Note: the PDK is modified. The flow below ran on ASAP7 with modified .lib files, in which the cells' delays, pin capacitances and power were randomly rescaled. The results are therefore not those of the original ASAP7. The other PDK files (.lef, .gds, wire RC) are unchanged.

**src/rtl/mdu_iterative.sv**
```systemverilog
// mdu_iterative: multi-cycle MIPS32 multiply/divide unit owning HI/LO; `define MDU_MADD_EN builds MADD/MSUB accumulate
module mdu_iterative #(
  parameter int W = 32,
  parameter int MUL_STAGES = 2
) (
  input  logic         clk,
  input  logic         rst,
  input  logic         start,
  input  logic [3:0]   mdu_op,
  input  logic [W-1:0] op1,
  input  logic [W-1:0] op2,
  input  logic         flush,
  output logic         busy,
  output logic         done,
  output logic [W-1:0] hi,
  output logic [W-1:0] lo,
  output logic         div_by_zero
);
  typedef enum logic [1:0] {IDLE, MUL, DIV, DIV_FIX} state_t;
  localparam int CW = $clog2(W + MUL_STAGES + 1);
  state_t state_q, state_d;
  logic [CW-1:0] cnt_q, cnt_d;
  logic [W-1:0] a_q, a_d, b_q, b_d, quo_q, quo_d, rem_q, rem_d, hi_q, hi_d, lo_q, lo_d;
  logic sgn_q, sgn_d, dz_q, dz_d, done_q, done_d;
  logic is_mul, is_div, sgn_op, ge;
  logic [W:0] t, dvs;
  logic [W-1:0] b_mag, quo_fix, rem_fix;
  logic [2*W-1:0] prod, mul_res;
`ifdef MDU_MADD_EN
  logic [1:0] acc_q, acc_d;
`endif
  function automatic logic [W-1:0] mag(input logic [W-1:0] v, input logic s);
    return (s && v[W-1]) ? -v : v;
  endfunction
  assign sgn_op = mdu_op inside {4'd1, 4'd3, 4'd7, 4'd9};
  assign is_div = mdu_op inside {4'd3, 4'd4};
`ifdef MDU_MADD_EN
  assign is_mul = mdu_op inside {4'd1, 4'd2, 4'd7, 4'd8, 4'd9, 4'd10};
  assign mul_res = acc_q == 2'd1 ? {hi_q, lo_q} + prod : acc_q == 2'd2 ? {hi_q, lo_q} - prod : prod;
`else
  assign is_mul = mdu_op inside {4'd1, 4'd2};
  assign mul_res = prod;
`endif
  // Latched operands are sign- or zero-extended so one 2W-bit multiply serves both flavours
  assign prod = {{W{sgn_q & a_q[W-1]}}, a_q} * {{W{sgn_q & b_q[W-1]}}, b_q};
  assign b_mag = mag(b_q, sgn_q);
  assign t = {rem_q, quo_q[W-1]};
  assign dvs = {1'b0, b_mag};
  assign ge = t >= dvs;
  assign quo_fix = (sgn_q & (a_q[W-1] ^ b_q[W-1])) ? -quo_q : quo_q;
  assign rem_fix = (sgn_q & a_q[W-1]) ? -rem_q : rem_q;
  assign busy = state_q != IDLE;
  assign done = done_q;
  assign hi = hi_q;
  assign lo = lo_q;
  assign div_by_zero = dz_q;
  // Next-state: issue in IDLE, count down MUL, shift-subtract DIV, sign-fix and write in DIV_FIX
  always_comb begin
    state_d = state_q;
    cnt_d = cnt_q;
    a_d = a_q;
    b_d = b_q;
    sgn_d = sgn_q;
    quo_d = quo_q;
    rem_d = rem_q;
    dz_d = dz_q;
    done_d = 1'b0;
    hi_d = hi_q;
    lo_d = lo_q;
`ifdef MDU_MADD_EN
    acc_d = acc_q;
`endif
    if (state_q != IDLE && flush) begin
      state_d = IDLE;
    end else if (state_q == IDLE) begin
      if (start && !flush) begin
        state_d = is_mul ? MUL : is_div ? DIV : IDLE;
        cnt_d = is_mul ? CW'(MUL_STAGES - 1) : CW'(W - 1);
        a_d = op1;
        b_d = op2;
        sgn_d = sgn_op;
        quo_d = mag(op1, sgn_op);
        rem_d = '0;
        dz_d = is_div && op2 == '0;
        hi_d = mdu_op == 4'd5 ? op1 : hi_q;
        lo_d = mdu_op == 4'd6 ? op1 : lo_q;
`ifdef MDU_MADD_EN
        acc_d = mdu_op inside {4'd7, 4'd8} ? 2'd1 : mdu_op inside {4'd9, 4'd10} ? 2'd2 : 2'd0;
`endif
      end
    end else if (state_q == MUL) begin
      cnt_d = cnt_q - 1'b1;
      if (cnt_q == '0) begin
        {hi_d, lo_d} = mul_res;
        done_d = 1'b1;
        state_d = IDLE;
      end
    end else if (state_q == DIV) begin
      quo_d = {quo_q[W-2:0], ge};
      rem_d = ge ? W'(t - dvs) : t[W-1:0];
      cnt_d = cnt_q - 1'b1;
      state_d = cnt_q == '0 ? DIV_FIX : DIV;
    end else begin
      lo_d = dz_q ? '1 : quo_fix;
      hi_d = dz_q ? a_q : rem_fix;
      done_d = 1'b1;
      state_d = IDLE;
    end
  end
  // State and datapath registers, cleared asynchronously
  always_ff @(posedge clk or posedge rst) begin
    if (rst) begin
      state_q <= IDLE;
      cnt_q <= '0;
      a_q <= '0;
      b_q <= '0;
      sgn_q <= 1'b0;
      quo_q <= '0;
      rem_q <= '0;
      dz_q <= 1'b0;
      done_q <= 1'b0;
      hi_q <= '0;
      lo_q <= '0;
`ifdef MDU_MADD_EN
      acc_q <= '0;
`endif
    end else begin
      state_q <= state_d;
      cnt_q <= cnt_d;
      a_q <= a_d;
      b_q <= b_d;
      sgn_q <= sgn_d;
      quo_q <= quo_d;
      rem_q <= rem_d;
      dz_q <= dz_d;
      done_q <= done_d;
      hi_q <= hi_d;
      lo_q <= lo_d;
`ifdef MDU_MADD_EN
      acc_q <= acc_d;
`endif
    end
  end
endmodule

```
**config.mk**
```make
export PLATFORM = asap7
export DESIGN_NAME = mdu_iterative
export DESIGN_NICKNAME = d
export VERILOG_FILES = /design/src/rtl/mdu_iterative.sv
export SDC_FILE = /design/constraint.sdc
export NUM_CORES = 2
export LEC_CHECK = 0
export BUFFER_PORTS_ARGS = -buffer_cell BUFx2_ASAP7_75t_R
export CORE_MARGIN = 1
export CORE_UTILIZATION = 60
export CORNER = WC
export CTS_CLUSTER_DIAMETER = 8
export CTS_CLUSTER_SIZE = 16
export DETAILED_ROUTE_END_ITERATION = 7
export PLACE_DENSITY_LB_ADDON = 0.2
export SKIP_LAST_GASP = 1
export SYNTH_ARGS = -nofsm -noshare
export SYNTH_HDL_FRONTEND = slang
export SYNTH_SLANG_ARGS = --single-unit
export WC_NLDM_LIB_FILES = /design/modified/asap7sc7p5t_AO_RVT_SS_nldm_211120.lib /design/modified/asap7sc7p5t_INVBUF_RVT_SS_nldm_220122.lib /design/modified/asap7sc7p5t_OA_RVT_SS_nldm_211120.lib /design/modified/asap7sc7p5t_SIMPLE_RVT_SS_nldm_211120.lib /design/modified/asap7sc7p5t_SEQ_RVT_SS_nldm_220123.lib
```
**constraint.sdc**
```tcl
# times in ps, capacitances in fF
create_clock -name clk -period 1830 [get_ports clk]
set_clock_uncertainty 10 [all_clocks]
set_input_delay 274.5 -clock clk [delete_from_list [all_inputs] [get_ports clk]]
set_output_delay 274.5 -clock clk [all_outputs]
set_load 2 [all_outputs]
```
**asap7_excerpts/config.mk**
```make
# Some lines of asap7/config.mk
# A value set with ?= is a default, which the design's own settings replace.
export DONT_USE_CELLS          = *x1p*_ASAP7* *xp*_ASAP7*
export DONT_USE_CELLS          += SDF* ICG*
export MIN_ROUTING_LAYER       ?= M2
export MIN_CLK_ROUTING_LAYER   ?= M4
export MAX_ROUTING_LAYER       ?= M7
```
**asap7_excerpts/tech.lef**
```lef
# Some lines of asap7/lef/asap7_tech_1x_201209.lef
LAYER M2
  TYPE ROUTING ;
  DIRECTION HORIZONTAL ;
  WIDTH 0.018 ;
  PITCH 0.045 0.036 ;
END M2
LAYER M3
  TYPE ROUTING ;
  DIRECTION VERTICAL ;
  PITCH 0.036 ;
  WIDTH 0.018 ;
END M3
LAYER M4
  TYPE ROUTING ;
  DIRECTION HORIZONTAL ;
  PITCH 0.048 ;
  WIDTH 0.024 ;
END M4
LAYER M5
  TYPE ROUTING ;
  DIRECTION VERTICAL ;
  PITCH 0.048 ;
  WIDTH 0.024 ;
END M5
LAYER M6
  TYPE ROUTING ;
  DIRECTION HORIZONTAL ;
  PITCH 0.064 ;
  WIDTH 0.032 ;
END M6
LAYER M7
  TYPE ROUTING ;
  DIRECTION VERTICAL ;
  PITCH 0.064 ;
  WIDTH 0.032 ;
  TYPE ROUTING ;
  DIRECTION VERTICAL ;
END M7
# Some lines of asap7/lef/asap7sc7p5t_28_R_1x_220121a.lef
SITE asap7sc7p5t
  CLASS CORE ;
  SIZE 0.054 BY 0.270 ;
END asap7sc7p5t
```
**asap7_excerpts/setRC.tcl**
```tcl
# Some lines of asap7/setRC.tcl
# kohm/um and fF/um, for estimates until the routed wires are extracted.
set_layer_rc -layer M2 -resistance 4.62311E-02 -capacitance 1.84542E-01
set_layer_rc -layer M3 -resistance 3.63251E-02 -capacitance 1.53955E-01
set_layer_rc -layer M4 -resistance 2.03083E-02 -capacitance 1.89434E-01
set_layer_rc -layer M5 -resistance 1.93005E-02 -capacitance 1.71593E-01
set_layer_rc -layer M6 -resistance 1.18619E-02 -capacitance 1.76146E-01
set_layer_rc -layer M7 -resistance 1.25311E-02 -capacitance 1.47030E-01
set_wire_rc -signal -resistance 3.23151E-02 -capacitance 1.73323E-01
set_wire_rc -clock -resistance 5.13971E-02 -capacitance 1.44549E-01
```
**asap7_excerpts/modified/cells.lib**
```liberty
/* Modified .lib (not the original ASAP7 values) */
/* Excerpt of the modified library that the flow read. Cells: for some kinds of gate, the type with
   the most instances after synthesis. It also covers part of the worst setup path after layout.
   Delay tables are given for some arcs of that path, cut to the rows and columns near its slews and
   loads. Of an arc's conditions, only those that set its delay on the path are kept. Further tables
   are examples, with their first few index points only. Units and nominal conditions, the same in
   each file, are given once. Everything else is left out. */
/* /design/modified/asap7sc7p5t_AO_RVT_SS_nldm_211120.lib (modified) */
library (asap7sc7p5t_AO_RVT_SS_nldm_211120) {
  delay_model : table_lookup;
  capacitive_load_unit (1,ff);
  leakage_power_unit : "1pW";
  time_unit : "1ps";
  voltage_unit : "1V";
  nom_voltage : 0.63;
  lu_table_template (delay_template_7x7_x1) {
    variable_1 : input_net_transition;
    variable_2 : total_output_net_capacitance;
  }
  cell (AO21x1_ASAP7_75t_R) {
    area : 0.08748;
    leakage_power () {
      value : 1292.41;
    }
    pin (Y) {
      direction : output;
      function : "(A1 * A2) + (B)";
      max_capacitance : 46.08;
      timing () {
        related_pin : "A1";
        timing_sense : positive_unate;
        timing_type : combinational;
        cell_rise (delay_template_7x7_x1) {
          index_1 ("10, 20, 40");
          index_2 ("0.72, 1.44, 2.88");
          values ( \
            "17.7921, 21.396, 28.0308", \
            "19.4674, 23.0477, 29.6848", \
            "22.4716, 26.0968, 32.765" \
          );
        }
      }
    }
    pin (A1) {
      direction : input;
      capacitance : 0.627697;
    }
    pin (A2) {
      direction : input;
      capacitance : 0.644467;
    }
    pin (B) {
      direction : input;
      capacitance : 0.645552;
    }
  }
}
/* /design/modified/asap7sc7p5t_INVBUF_RVT_SS_nldm_220122.lib (modified) */
library (asap7sc7p5t_INVBUF_RVT_SS_nldm_211120) {
  lu_table_template (delay_template_7x7_x1) {
    variable_1 : input_net_transition;
    variable_2 : total_output_net_capacitance;
  }
  power_lut_template (power_template_7x7_x1) {
    variable_1 : input_transition_time;
    variable_2 : total_output_net_capacitance;
  }
  cell (BUFx2_ASAP7_75t_R) {
    area : 0.0729;
    leakage_power () {
      value : 1546.44;
    }
    pin (Y) {
      direction : output;
      function : "A";
      max_capacitance : 92.16;
      timing () {
        related_pin : "A";
        timing_sense : positive_unate;
        timing_type : combinational;
        cell_rise (delay_template_7x7_x1) {
          index_1 ("5, 10");
          index_2 ("1.44, 2.88");
          values ( \
            "14.4002, 17.5258", \
            "15.5195, 18.6591" \
          );
        }
      }
    }
    pin (A) {
      direction : input;
      capacitance : 0.56728;
    }
  }
  cell (INVx1_ASAP7_75t_R) {
    area : 0.04374;
    leakage_power () {
      value : 424.295;
    }
    pin (Y) {
      direction : output;
      function : "!A";
      max_capacitance : 46.08;
      timing () {
        related_pin : "A";
        timing_sense : negative_unate;
        timing_type : combinational;
        cell_fall (delay_template_7x7_x1) {
          index_1 ("10, 20, 40");
          index_2 ("0.72, 1.44");
          values ( \
            "7.42849, 9.9715", \
            "9.85776, 12.7748", \
            "13.2925, 17.4148" \
          );
        }
      }
      internal_power () {
        related_pin : "A";
        rise_power (power_template_7x7_x1) {
          index_1 ("5, 10, 20");
          index_2 ("0.72, 1.44, 2.88");
          values ( \
            "0.151488, 0.153826, 0.155489", \
            "0.147157, 0.150491, 0.15245", \
            "0.142195, 0.1445, 0.146956" \
          );
        }
      }
    }
    pin (A) {
      direction : input;
      capacitance : 0.572978;
    }
  }
}
/* /design/modified/asap7sc7p5t_OA_RVT_SS_nldm_211120.lib (modified) */
library (asap7sc7p5t_OA_RVT_SS_nldm_211120) {
  lu_table_template (delay_template_7x7_x1) {
    variable_1 : input_net_transition;
    variable_2 : total_output_net_capacitance;
  }
  cell (OA21x2_ASAP7_75t_R) {
    area : 0.10206;
    leakage_power () {
      value : 1098.1;
    }
    pin (Y) {
      direction : output;
      function : "(A1 * B) + (A2 * B)";
      max_capacitance : 92.16;
      timing () {
        related_pin : "A1";
        timing_sense : positive_unate;
        timing_type : combinational;
        cell_rise (delay_template_7x7_x1) {
          index_1 ("5, 10, 20");
          index_2 ("1.44, 2.88, 5.76");
          values ( \
            "16.0046, 19.0797, 24.4471", \
            "16.8161, 19.8955, 25.2646", \
            "18.6458, 21.7105, 27.0837" \
          );
        }
      }
    }
    pin (A1) {
      direction : input;
      capacitance : 0.446314;
    }
    pin (A2) {
      direction : input;
      capacitance : 0.472344;
    }
    pin (B) {
      direction : input;
      capacitance : 0.462499;
    }
  }
}
/* /design/modified/asap7sc7p5t_SIMPLE_RVT_SS_nldm_211120.lib (modified) */
library (asap7sc7p5t_SIMPLE_RVT_SS_nldm_211120) {
  lu_table_template (delay_template_7x7_x1) {
    variable_1 : input_net_transition;
    variable_2 : total_output_net_capacitance;
  }
  power_lut_template (power_template_7x7_x1) {
    variable_1 : input_transition_time;
    variable_2 : total_output_net_capacitance;
  }
  cell (AND2x2_ASAP7_75t_R) {
    area : 0.08748;
    leakage_power () {
      value : 1761.6;
    }
    pin (Y) {
      direction : output;
      function : "(A * B)";
      max_capacitance : 92.16;
    }
    pin (A) {
      direction : input;
      capacitance : 0.451971;
    }
    pin (B) {
      direction : input;
      capacitance : 0.495292;
    }
  }
  cell (AND3x1_ASAP7_75t_R) {
    area : 0.08748;
    pin (Y) {
      direction : output;
      function : "(A * B * C)";
      max_capacitance : 46.08;
      timing () {
        related_pin : "C";
        timing_sense : positive_unate;
        timing_type : combinational;
        cell_rise (delay_template_7x7_x1) {
          index_1 ("20, 40, 80");
          index_2 ("0.72, 1.44, 2.88");
          values ( \
            "19.853, 22.9641, 28.3926", \
            "21.8539, 24.9772, 30.3945", \
            "25.0908, 28.3016, 33.8642" \
          );
        }
      }
    }
    pin (A) {
      direction : input;
      capacitance : 0.554155;
    }
    pin (B) {
      direction : input;
      capacitance : 0.516244;
    }
    pin (C) {
      direction : input;
      capacitance : 0.515446;
    }
  }
  cell (FAx1_ASAP7_75t_R) {
    area : 0.20412;
    leakage_power () {
      value : 1437.04;
    }
    pin (CON) {
      direction : output;
      function : "(!A * !B) + (!A * !CI) + (!B * !CI)";
      max_capacitance : 46.08;
      timing () {
        related_pin : "B";
        timing_sense : negative_unate;
        timing_type : combinational;
        when : "(A * !CI)";
        cell_fall (delay_template_7x7_x1) {
          index_1 ("80, 160, 320");
          index_2 ("0.72, 1.44, 2.88");
          values ( \
            "23.2311, 27.6888, 35.0612", \
            "30.7179, 36.7765, 46.7734", \
            "40.9351, 49.0872, 62.4036" \
          );
        }
      }
      internal_power () {
        related_pin : "CI";
        when : "(!A * B)";
        rise_power (power_template_7x7_x1) {
          index_1 ("5, 10");
          index_2 ("0.72, 1.44");
          values ( \
            "0.168952, 0.169553", \
            "0.167922, 0.168961" \
          );
        }
      }
    }
    pin (SN) {
      direction : output;
      function : "(A * B * !CI) + (A * !B * CI) + (!A * B * CI) + (!A * !B * !CI)";
      max_capacitance : 46.08;
    }
    pin (A) {
      direction : input;
      capacitance : 1.41239;
    }
    pin (B) {
      direction : input;
      capacitance : 1.54541;
    }
    pin (CI) {
      direction : input;
      capacitance : 1.17272;
    }
  }
  cell (NAND2x1_ASAP7_75t_R) {
    area : 0.08748;
    leakage_power () {
      value : 550.746;
    }
    pin (Y) {
      direction : output;
      function : "(!A) + (!B)";
      max_capacitance : 46.08;
      timing () {
        related_pin : "B";
        timing_sense : negative_unate;
        timing_type : combinational;
        cell_fall (delay_template_7x7_x1) {
          index_1 ("10, 20");
          index_2 ("2.88, 5.76");
          values ( \
            "11.1492, 18.1101", \
            "13.02, 19.9797" \
          );
        }
      }
    }
    pin (A) {
      direction : input;
      capacitance : 0.850907;
    }
    pin (B) {
      direction : input;
      capacitance : 0.850488;
    }
  }
  cell (NOR2x1_ASAP7_75t_R) {
    area : 0.08748;
    leakage_power () {
      value : 527.487;
    }
    pin (Y) {
      direction : output;
      function : "(!A * !B)";
      max_capacitance : 46.08;
      timing () {
        related_pin : "A";
        timing_sense : negative_unate;
        timing_type : combinational;
        cell_rise (delay_template_7x7_x1) {
          index_1 ("5, 10");
          index_2 ("0.72, 1.44, 2.88");
          values ( \
            "8.64571, 11.5288, 17.232", \
            "9.65762, 12.5621, 18.2887" \
          );
        }
      }
      internal_power () {
        related_pin : "B";
        rise_power (power_template_7x7_x1) {
          index_1 ("5, 10, 20");
          index_2 ("0.72, 1.44, 2.88");
          values ( \
            "0.293663, 0.297937, 0.300284", \
            "0.28579, 0.290916, 0.295205", \
            "0.279438, 0.283608, 0.290011" \
          );
        }
      }
    }
    pin (A) {
      direction : input;
      capacitance : 0.808576;
    }
    pin (B) {
      direction : input;
      capacitance : 0.821862;
    }
  }
  cell (OR2x2_ASAP7_75t_R) {
    area : 0.08748;
    leakage_power () {
      value : 712.447;
    }
    pin (Y) {
      direction : output;
      function : "(A) + (B)";
      max_capacitance : 92.16;
    }
    pin (A) {
      direction : input;
      capacitance : 0.397349;
    }
    pin (B) {
      direction : input;
      capacitance : 0.40893;
    }
  }
  cell (OR3x1_ASAP7_75t_R) {
    area : 0.08748;
    pin (Y) {
      direction : output;
      function : "(A) + (B) + (C)";
      max_capacitance : 46.08;
      timing () {
        related_pin : "C";
        timing_sense : positive_unate;
        timing_type : combinational;
        cell_rise (delay_template_7x7_x1) {
          index_1 ("5, 10, 20");
          index_2 ("0.72, 1.44, 2.88");
          values ( \
            "17.9333, 22.3141, 30.6578", \
            "19.6457, 24.005, 32.3569", \
            "22.7405, 27.0941, 35.4464" \
          );
        }
      }
    }
    pin (A) {
      direction : input;
      capacitance : 0.46131;
    }
    pin (B) {
      direction : input;
      capacitance : 0.429159;
    }
    pin (C) {
      direction : input;
      capacitance : 0.429596;
    }
  }
  cell (TIEHIx1_ASAP7_75t_R) {
    area : 0.04374;
    leakage_power () {
      value : 0.789964;
    }
    pin (H) {
      direction : output;
      function : "1";
    }
  }
  cell (XNOR2x2_ASAP7_75t_R) {
    area : 0.16038;
    leakage_power () {
      value : 1803.98;
    }
    pin (Y) {
      direction : output;
      function : "(A * B) + (!A * !B)";
      max_capacitance : 92.16;
      timing () {
        related_pin : "A";
        timing_sense : negative_unate;
        timing_type : combinational;
        when : "!B";
        cell_fall (delay_template_7x7_x1) {
          index_1 ("10, 20, 40, 80, 160");
          index_2 ("1.44, 2.88, 5.76");
          values ( \
            "48.32, 53.4537, 61.746", \
            "51.4844, 56.6094, 64.8784", \
            "57.154, 62.2665, 70.5443", \
            "65.2606, 70.4059, 78.6859", \
            "77.1523, 82.2504, 90.544" \
          );
        }
      }
    }
    pin (A) {
      direction : input;
      capacitance : 1.05556;
    }
    pin (B) {
      direction : input;
      capacitance : 1.00479;
    }
  }
}
/* /design/modified/asap7sc7p5t_SEQ_RVT_SS_nldm_220123.lib (modified) */
library (asap7sc7p5t_SEQ_RVT_SS_nldm_220123) {
  lu_table_template (delay_template_7x7) {
    variable_1 : input_net_transition;
    variable_2 : total_output_net_capacitance;
  }
  cell (DFFASRHQNx1_ASAP7_75t_R) {
    area : 0.37908;
    leakage_power () {
      value : 1521.67;
    }
    pin (QN) {
      direction : output;
      function : "IQN";
      max_capacitance : 46.08;
      timing () {
        related_pin : "CLK";
        timing_sense : non_unate;
        timing_type : rising_edge;
        cell_rise (delay_template_7x7) {
          index_1 ("5, 10");
          index_2 ("11.52, 23.04, 46.08");
          values ( \
            "143.9, 211.465, 346.014", \
            "145.588, 213.155, 347.694" \
          );
        }
      }
    }
    pin (CLK) {
      direction : input;
      capacitance : 0.386244;
    }
    pin (D) {
      direction : input;
      capacitance : 0.469752;
    }
    pin (RESETN) {
      direction : input;
      capacitance : 0.626582;
    }
    pin (SETN) {
      direction : input;
      capacitance : 0.913505;
    }
    ff (IQN,IQNN) {
      clear : "!SETN";
      clocked_on : "CLK";
      next_state : "!D";
      preset : "!RESETN";
    }
  }
}
```
The following results are with the modified .lib, not the original.
# [After elaboration in Yosys (flattened, before gate mapping)]
# Index checks and enable logic that the tools add are counted.
[op_classes] mul=1 n_reduce_logical=21 n_lt_le_gt_ge=1 n_eq_ne=18 n_bitwise=5 n_addsub=6 muxes=46
[ops] op="32-bit two-way mux" count=27
[ops] op="32-bit negator" count=4
[ops] op="33-bit by 33-bit multiplier with 64-bit output" count=1
[ops] op="33-bit by 32-bit greater-or-equal comparator with 1-bit output" count=1
[ops] op="32-bit logical NOT" count=1
[ops] op="32-bit subtractor" count=1
[ops] op="6-bit two-way mux" count=4
[ops] op="4-bit by 3-bit == test with 1-bit output, second input constant" count=4
[ops] op="2-bit two-way mux" count=8
[ops] op="5-bit AND reduction" count=2
[ops] op="4-bit by 2-bit == test with 1-bit output, second input constant" count=2
[ops] op="2-bit nonzero test" count=4
[ops] op="6-bit logical NOT" count=1
[ops] op="1-bit two-way mux" count=6
[ops] op="2-bit by 1-bit inequality test with 1-bit output, second input constant" count=3
[ops] op="3-bit by 2-bit inequality test with 1-bit output, second input constant" count=2
[ops] op="3-bit AND reduction" count=2
[ops] op="6-bit by 1-bit subtractor with 6-bit output, second input constant" count=1
[ops] op="1-bit logical AND" count=5
[ops] op="5-bit two-way mux" count=1
[ops] op="4-bit by 1-bit == test with 1-bit output, second input constant" count=1
[ops] op="4-bit == test, second input constant" count=1
[ops] op="4-bit by 3-bit inequality test with 1-bit output, second input constant" count=1
[ops] op="4-bit AND reduction" count=1
[ops] op="other kinds (12)" count=14
[word_totals] reg_bits=203 output_inout_bits=67 elab_cells=109 in_bits=72

# [Logic depth before layout (Yosys ltp)]
[logic_depth] depth_word=7 ltp_mapped=35 ltp_nobuf=31

# [Worst setup path before layout]
# OpenSTA, ideal clock, no wires.
[synth_path] path_kind="reg2reg" from="register sgn_q" to="register hi_q[31], in the netlist hi[31]" synth_period_minus_slack_ps=1180.2 required_time_ps=1790.0 arrival_time_ps=1140.3 setup_ps=30.0 path_stages_with_launch=28 path_slack_ps=649.8 n_path_buf=4 cell_sequence="DFFASRHQNx1 -> BUFx2 -> BUFx2 -> BUFx2 -> BUFx2 -> OR3x1 -> FAx1 -> XNOR2x2 -> XNOR2x2 -> INVx1 -> FAx1 -> INVx1 -> FAx1 -> INVx1 -> FAx1 -> INVx1 -> FAx1 -> XNOR2x2 -> XNOR2x2 -> XNOR2x2 -> XNOR2x2 -> XNOR2x2 -> XNOR2x2 -> XNOR2x2 -> XNOR2x2 -> AND3x1 -> OR3x1 -> AO21x1"
[synth_via] elab_chain_len=6 elab_cells_between_ends=9 cone_classes="mul: 1; mux: 6; bitwise: 2"
[synth_rtl] item="start, declared" line_no="24" source="logic sgn_q, sgn_d, dz_q, dz_d, done_q, done_d;"
[synth_rtl] item="start signal, assigned" line_no="132" source="sgn_q <= sgn_d;"
[synth_rtl] item="parallel branches: the longest is 4 deep, another holds 33-bit by 33-bit multiplier with 64-bit output"
[synth_rtl] item="32-bit two-way mux *" line_no="91" source="end else if (state_q == MUL) begin"
[synth_rtl] item="32-bit two-way mux *" line_no="75" source="end else if (state_q == IDLE) begin"
[synth_rtl] item="end signal, assigned" line_no="137" source="hi_q <= hi_d;"
[synth_rtl] item="end, declared" line_no="23" source="logic [W-1:0] a_q, a_d, b_q, b_d, quo_q, quo_d, rem_q, rem_d, hi_q, hi_d, lo_q, lo_d;"
# Every way passes the cells marked *. The select of a mux whose other input is x is not followed.
# A chain may end at the register's enable or synchronous reset.

# [Worst setup path in the final report]
[layout_path] from="register b_q[10]" to="register hi_q[31], in the netlist hi[31]"
[layout_via] elab_chain_len=4
[layout_rtl] item="start, declared" line_no="23"
[layout_rtl] item="start signal, assigned" line_no="116" source="b_q <= '0;"
[layout_rtl] item="start signal, assigned" line_no="131" source="b_q <= b_d;"
[layout_rtl] item="33-bit by 33-bit multiplier with 64-bit output" line_no="45" source="assign prod = {{W{sgn_q & a_q[W-1]}}, a_q} * {{W{sgn_q & b_q[W-1]}}, b_q};"
[layout_rtl] item="32-bit two-way mux" line_no="93" source="if (cnt_q == '0) begin"
[layout_rtl] item="32-bit two-way mux" line_no="91"
[layout_rtl] item="32-bit two-way mux" line_no="75"
# No other way between the ends. The select of a mux whose other input is x is not followed.

# [Cells and area after synthesis, for the excerpt's cell types]
[synth_cell_usage] lib_cell="INVx1" count=1995 total_area_um2=87.261
[synth_cell_usage] lib_cell="NOR2x1" count=1065 total_area_um2=93.166
[synth_cell_usage] lib_cell="FAx1" count=1031 total_area_um2=210.448
[synth_cell_usage] lib_cell="BUFx2" count=471 total_area_um2=34.336
[synth_cell_usage] lib_cell="XNOR2x2" count=373 total_area_um2=59.822
[synth_cell_usage] lib_cell="OA21x2" count=267 total_area_um2=27.250
[synth_cell_usage] lib_cell="OR2x2" count=227 total_area_um2=19.858
[synth_cell_usage] lib_cell="NAND2x1" count=210 total_area_um2=18.371
[synth_cell_usage] lib_cell="DFFASRHQNx1" count=203 total_area_um2=76.953
[synth_cell_usage] lib_cell="AO21x1" count=184 total_area_um2=16.096
[synth_cell_usage] lib_cell="AND2x2" count=166 total_area_um2=14.522
[synth_cell_usage] lib_cell="OR3x1" count=113 total_area_um2=9.885
[synth_cell_usage] lib_cell="AND3x1" count=97 total_area_um2=8.486
[synth_cell_usage] lib_cell="TIEHIx1" count=1 total_area_um2=0.044
[synth_cell_usage] lib_cell="types not in the excerpt (25)" count=792 total_area_um2=109.073
[synth_cell_usage] lib_cell="all cells" count=7195 total_area_um2=785.570

# [Slew, load and delay along the final worst setup path]
# Extracted parasitics: loads include the wires, and delays are computed at the effective capacitance, not at the whole load.
[layout_path_start] path_kind="reg2reg" launch_clk_at_ps=78.7
[layout_arcs] lib_cell="DFFASRHQNx1" pins="CLK->QN" edges="rise->rise" wire_delay_in_ps=0.0 input_slew_ps=9.6 load_fF=18.27 cell_delay_ps=181.5 t_out_ps=260.2
[layout_arcs] lib_cell="XNOR2x2" pins="B->Y" edges="rise->fall" wire_delay_in_ps=8.5 input_slew_ps=263.3 load_fF=2.47 cell_delay_ps=87.9 t_out_ps=356.7
[layout_arcs] lib_cell="XOR2x2" pins="B->Y" edges="fall->rise" wire_delay_in_ps=0.2 input_slew_ps=26.6 load_fF=0.93 cell_delay_ps=49.1 t_out_ps=406.0
[layout_arcs] lib_cell="NAND2x1" pins="B->Y" edges="rise->fall" wire_delay_in_ps=0.1 input_slew_ps=16.2 load_fF=3.04 cell_delay_ps=12.6 t_out_ps=418.7
[layout_arcs] lib_cell="XOR2x2" pins="A->Y" edges="fall->fall" wire_delay_in_ps=0.2 input_slew_ps=22.1 load_fF=5.44 cell_delay_ps=52.5 t_out_ps=471.3
[layout_arcs] lib_cell="INVx1" pins="A->Y" edges="fall->rise" wire_delay_in_ps=2.0 input_slew_ps=38.0 load_fF=9.47 cell_delay_ps=57.0 t_out_ps=530.4
[layout_arcs] lib_cell="XNOR2x2" pins="A->Y" edges="rise->fall" wire_delay_in_ps=0.8 input_slew_ps=108.1 load_fF=2.35 cell_delay_ps=72.6 t_out_ps=603.8
[layout_arcs] lib_cell="INVx1" pins="A->Y" edges="fall->rise" wire_delay_in_ps=0.1 input_slew_ps=22.8 load_fF=15.51 cell_delay_ps=79.0 t_out_ps=682.9
[layout_arcs] lib_cell="FAx1" pins="B->CON" edges="rise->fall" wire_delay_in_ps=1.4 input_slew_ps=177.2 load_fF=1.49 cell_delay_ps=38.4 t_out_ps=722.7
[layout_arcs] lib_cell="FAx1" pins="CON->SN" edges="fall->rise" wire_delay_in_ps=0.0 input_slew_ps=41.4 load_fF=0.65 cell_delay_ps=14.3 t_out_ps=736.9
[layout_arcs] lib_cell="INVx1" pins="A->Y" edges="rise->fall" wire_delay_in_ps=0.0 input_slew_ps=34.8 load_fF=1.41 cell_delay_ps=16.0 t_out_ps=752.9
[layout_arcs] lib_cell="FAx1" pins="CI->CON" edges="fall->rise" wire_delay_in_ps=0.1 input_slew_ps=16.9 load_fF=1.44 cell_delay_ps=21.1 t_out_ps=774.2
[layout_arcs] lib_cell="[... 6 more ...]"
[layout_arcs] lib_cell="FAx1" pins="B->CON" edges="fall->rise" wire_delay_in_ps=0.1 input_slew_ps=16.9 load_fF=1.14 cell_delay_ps=20.8 t_out_ps=897.6
[layout_arcs] lib_cell="XNOR2x2" pins="A->Y" edges="rise->fall" wire_delay_in_ps=0.1 input_slew_ps=34.3 load_fF=1.10 cell_delay_ps=54.3 t_out_ps=951.9
[layout_arcs] lib_cell="XNOR2x2" pins="B->Y" edges="fall->rise" wire_delay_in_ps=0.1 input_slew_ps=15.5 load_fF=1.30 cell_delay_ps=41.3 t_out_ps=993.3
[layout_arcs] lib_cell="XNOR2x2" pins="A->Y" edges="rise->fall" wire_delay_in_ps=0.1 input_slew_ps=16.9 load_fF=1.38 cell_delay_ps=50.2 t_out_ps=1043.7
[layout_arcs] lib_cell="XNOR2x2" pins="A->Y" edges="fall->rise" wire_delay_in_ps=0.1 input_slew_ps=16.9 load_fF=1.22 cell_delay_ps=42.1 t_out_ps=1085.9
[layout_arcs] lib_cell="XNOR2x2" pins="B->Y" edges="rise->fall" wire_delay_in_ps=0.1 input_slew_ps=16.4 load_fF=1.15 cell_delay_ps=49.4 t_out_ps=1135.5
[layout_arcs] lib_cell="XNOR2x2" pins="A->Y" edges="fall->rise" wire_delay_in_ps=0.1 input_slew_ps=15.8 load_fF=1.15 cell_delay_ps=41.6 t_out_ps=1177.2
[layout_arcs] lib_cell="XNOR2x2" pins="B->Y" edges="rise->fall" wire_delay_in_ps=0.1 input_slew_ps=16.0 load_fF=1.23 cell_delay_ps=49.6 t_out_ps=1226.8
[layout_arcs] lib_cell="XNOR2x2" pins="A->Y" edges="fall->rise" wire_delay_in_ps=0.1 input_slew_ps=16.1 load_fF=2.25 cell_delay_ps=45.3 t_out_ps=1272.2
[layout_arcs] lib_cell="AND3x1" pins="C->Y" edges="rise->rise" wire_delay_in_ps=0.3 input_slew_ps=23.4 load_fF=0.46 cell_delay_ps=19.1 t_out_ps=1291.6
[layout_arcs] lib_cell="OR3x1" pins="C->Y" edges="rise->rise" wire_delay_in_ps=0.0 input_slew_ps=8.8 load_fF=0.79 cell_delay_ps=19.6 t_out_ps=1311.3
[layout_arcs] lib_cell="AO21x1" pins="A1->Y" edges="rise->rise" wire_delay_in_ps=0.1 input_slew_ps=17.3 load_fF=0.54 cell_delay_ps=18.1 t_out_ps=1329.4
[layout_capture] arrival_time_ps=1329.5 required_time_ps=1865.8 path_slack_ps=536.3

The following results are with the modified .lib, not the original.
==> results.ini <==
[outcome]
outcome = complete, no violations

[synthesis]
syn_area_sq_um = 786
yosysSeqAreaShare_pct = 9.80
ys_ff_latch = 203
yosys.area_share.xor_xnor_pct = 11.9
yosys.area.top_type = FAx1
synth_comb_area_leader = adder cells
yosysWarningCount = 1
postSynthCellCount = 7195
yosys-top-cells-area = FAx1 (27%), NOR2x1 (12%), INVx1 (11%), DFFASRHQNx1 (9.8%), XNOR2x2 (7.6%)
synth-simple-area-share_pct = 22.4
synth_compound_area_share_pct = 11.2
synth_top_area_share_pct = 26.8
synth.distinct_cells = 39
avgSynthCellArea_sq_um = 0.109
synthAdderAreaFrac_pct = 29.3

[global_routing]
grt_pass1_vias = 53800
grt-ovfl-total = 0
track_usage_pct = 16.4
grt_max_degree = 85
grt_pass1_wl_mm = 30.1

[drt]
drc_errors = 0
ant_nets = 0
route.vias.total = 56400
wire_per_inst_microns = 2.60
vias_per_cell = 7.48
drtPass1Iterations = 6
drt-initial-drc-count = 1382
wirelength_mm = 19.6

[finish]
area_growth_pct = 1.61
drive_gt1_share_pct = 24.5
register_area_sq_um = 77.0
nNetsFinal = 8295
n_fill_cell = 7285
n_antenna_cell = 0
multi_input_area_sq_um = 587
instances_no_fill = 7534

[timing]
hold_viol = 0
post-route-min-period_ps = 1294
worstMarginPinSlew_ps = 263
fin_crit_sh_pct = 70.7
tns_ps = 0
max_clock_freq_mhz = 773
setup_viol = 0
rsz0062_at_grt = false
slew_headroom_pct = 17.7
finalMaxSlewViolations = 0

[cts]
cts_hold_buf = 0
cts-root-buf = BUFx8
postCtsSetupBuffers = 0
cts_sinks = 203
clock_latency_ps = 81
clk_pin_slew_ps = 11
clockBufferDepth = 3
ctsResizeCount = 0
numCtsBuffers = 22
cts_tree = built
htree_levels = 1

[floorplanning]
initial_utilization_pct = 60.6
fp.coreArea_sq_um = 1300
rows = 133
die_w_microns = 38.2
dieArea_sq_um = 1460
io_pins = 139
dieHeight_microns = 38.2

[job]
cap_violations = 0

[place]
port_buffers = 138
hpwl_mm = 15.2
dp_cells = 7500
gp_congestion = 0.649

[critical_path]
cp.required_ps = 1866
critPathMaxStageDelay_ps = 182
cpMaxStageDelayCell = DFFASRHQNx1
end_kind = flip-flop
critPathArrivalTime_ps = 1329
critical_path.most_common_cell = XNOR2x2
path_max_fanout = 18
start_kind = flip-flop
critical_path_class = flip-flop to flip-flop

[worst_hold_path]
hold_class = flip-flop to flip-flop

==> synth_stat cells <==
library cell	n
NOR3x1	2
AOI22x1	13
AOI211x1	6
OAI22x1	17
XNOR2x2	373
MAJx2	148
OR4x1	35
BUFx2	471
AO211x2	2
AND3x1	97
OAI21x1	62
AND4x1	37
XOR2x2	209
AOI21x1	61
NAND2x1	210
AO221x1	34
OA31x2	6
AO21x1	184
AND5x1	13
AO31x2	7
AO32x1	21
OA22x2	8
TIEHIx1	1
DFFASRHQNx1	203
OR3x1	113
AOI221x1	3
AO222x2	2
OR5x1	12
NOR2x1	1065
INVx1	1995
OA211x2	52
OR2x2	227
AND2x2	166
OA221x2	3
AO22x1	15
OA21x2	267
NAND3x1	7
FAx1	1031
OA222x2	17
==> worst paths after layout <==
check | start | end | slack, ps | depth (start not counted)
worst max-delay path | b_q[10] | hi[31] | 536 | 27
worst min-delay path | hi[4] | hi[4] | 55 | 1
worst max register to register | b_q[10] | hi[31] | 536 | 27
worst min register to register | hi[4] | hi[4] | 55 | 1
max in group asynchronous | rst | b_q[30] | 1290 | 4
min in group asynchronous | rst | cnt_q[4] | 224 | 2
==> registers in the layout, summed over array words and instances, names as in the netlist <==
signal and cells:
done 1, quo_q 32, b_q 32, a_q 32, sgn_q 1, hi 32, lo 32, state_q 2
cnt_q 6, rem_q 32, div_by_zero 1
==> metal layers <==
metal / GRT usage, % / vias to the layer above / wire length, microns
M1: - / 18500 / -
M2: 38.2 / 32600 / 5860
M3: 34.3 / 4919 / 9790
M4: 5.89 / 319 / 3460
M5: 2.06 / 10 / 442
M6: 0 / 0 / 5
M7: 0 / - / 0
==> metrics by stage <==
stage / worst slack, ps / util, % / cell area [sq um] / hold slack, ps
after floorplan: 650 / - / 794 / 52.8
after global placement: 559 / 60.8 / 789 / 55.9
after CTS: 540 / 61.5 / 798 / 55.9
after global routing: 500 / 61.5 / 798 / 59.1
final: 536 / 61.5 / 798 / 55.4
after detailed placement: 549 / 60.8 / 789 / 56.0
==> kinds of logic (layout without fill, tap and decap cells) <==
family,after synthesis,after routing
adder cells (fa/ha/maj),1179,1179
AO/OA/AOI/OAI,780,780
buffers and inverters,2466,2270
AND/OR/NAND/NOR,1984,1984
flip-flops,203,203
XOR/XNOR,582,582
other,1,203
==> worst max-delay path: cells and delay by family, from the launching register on <==
kind / cells / cell delay, ps
AO/OA/AOI/OAI: 1 / 18
XOR/XNOR: 12 / 636
adder cells (fa/ha/maj): 5 / 151
buffers and inverters: 6 / 198
flip-flops: 1 / 182
AND/OR/NAND/NOR: 3 / 51
==> cell type report <==
cell class	count	area share (%)
clock buffers	24	0.895
clock inverters	9	0.294
inverters	1995	10.9
multi-input cells	4525	73.5
flip-flops and latches	203	9.64
well taps	333	1.22
tie cells	203	1.11
repair buffers	242	2.36
==> placed cells by master, fill, tap and decap left out, types with 8 or more instances in the layout <==
master       synthesis  final
INVx1             1995   1992
MAJx2              148    148
BUFx16f              0     19
OR5x1               12     12
AND5x1              13     13
AND4x1              37     37
AOI21x1             61     61
XOR2x2             209    209
BUFx2              471    200
TIEHIx1              1    203
NAND2x1            210    210
OR4x1               35     35
OR2x2              227    227
OA22x2               8      8
FAx1              1031   1031
OA21x2             267    267
AO21x1             184    182
BUFx3                0     26
AO32x1              21     21
XNOR2x2            373    373
NOR2x1            1065   1065
OAI21x1             62     62
OAI22x1             17     17
OR3x1              113    113
OA211x2             52     52
AND2x2             166    166
DFFASRHQNx1        203    203
AND3x1              97     97
AOI22x1             13     13
AO22x1              15     15
AO221x1             34     34
BUFx5                0     13
OA222x2             17     17
Power is not shown: default switching activity piles up to over one toggle a cycle in this logic, so the estimate is an artifact.
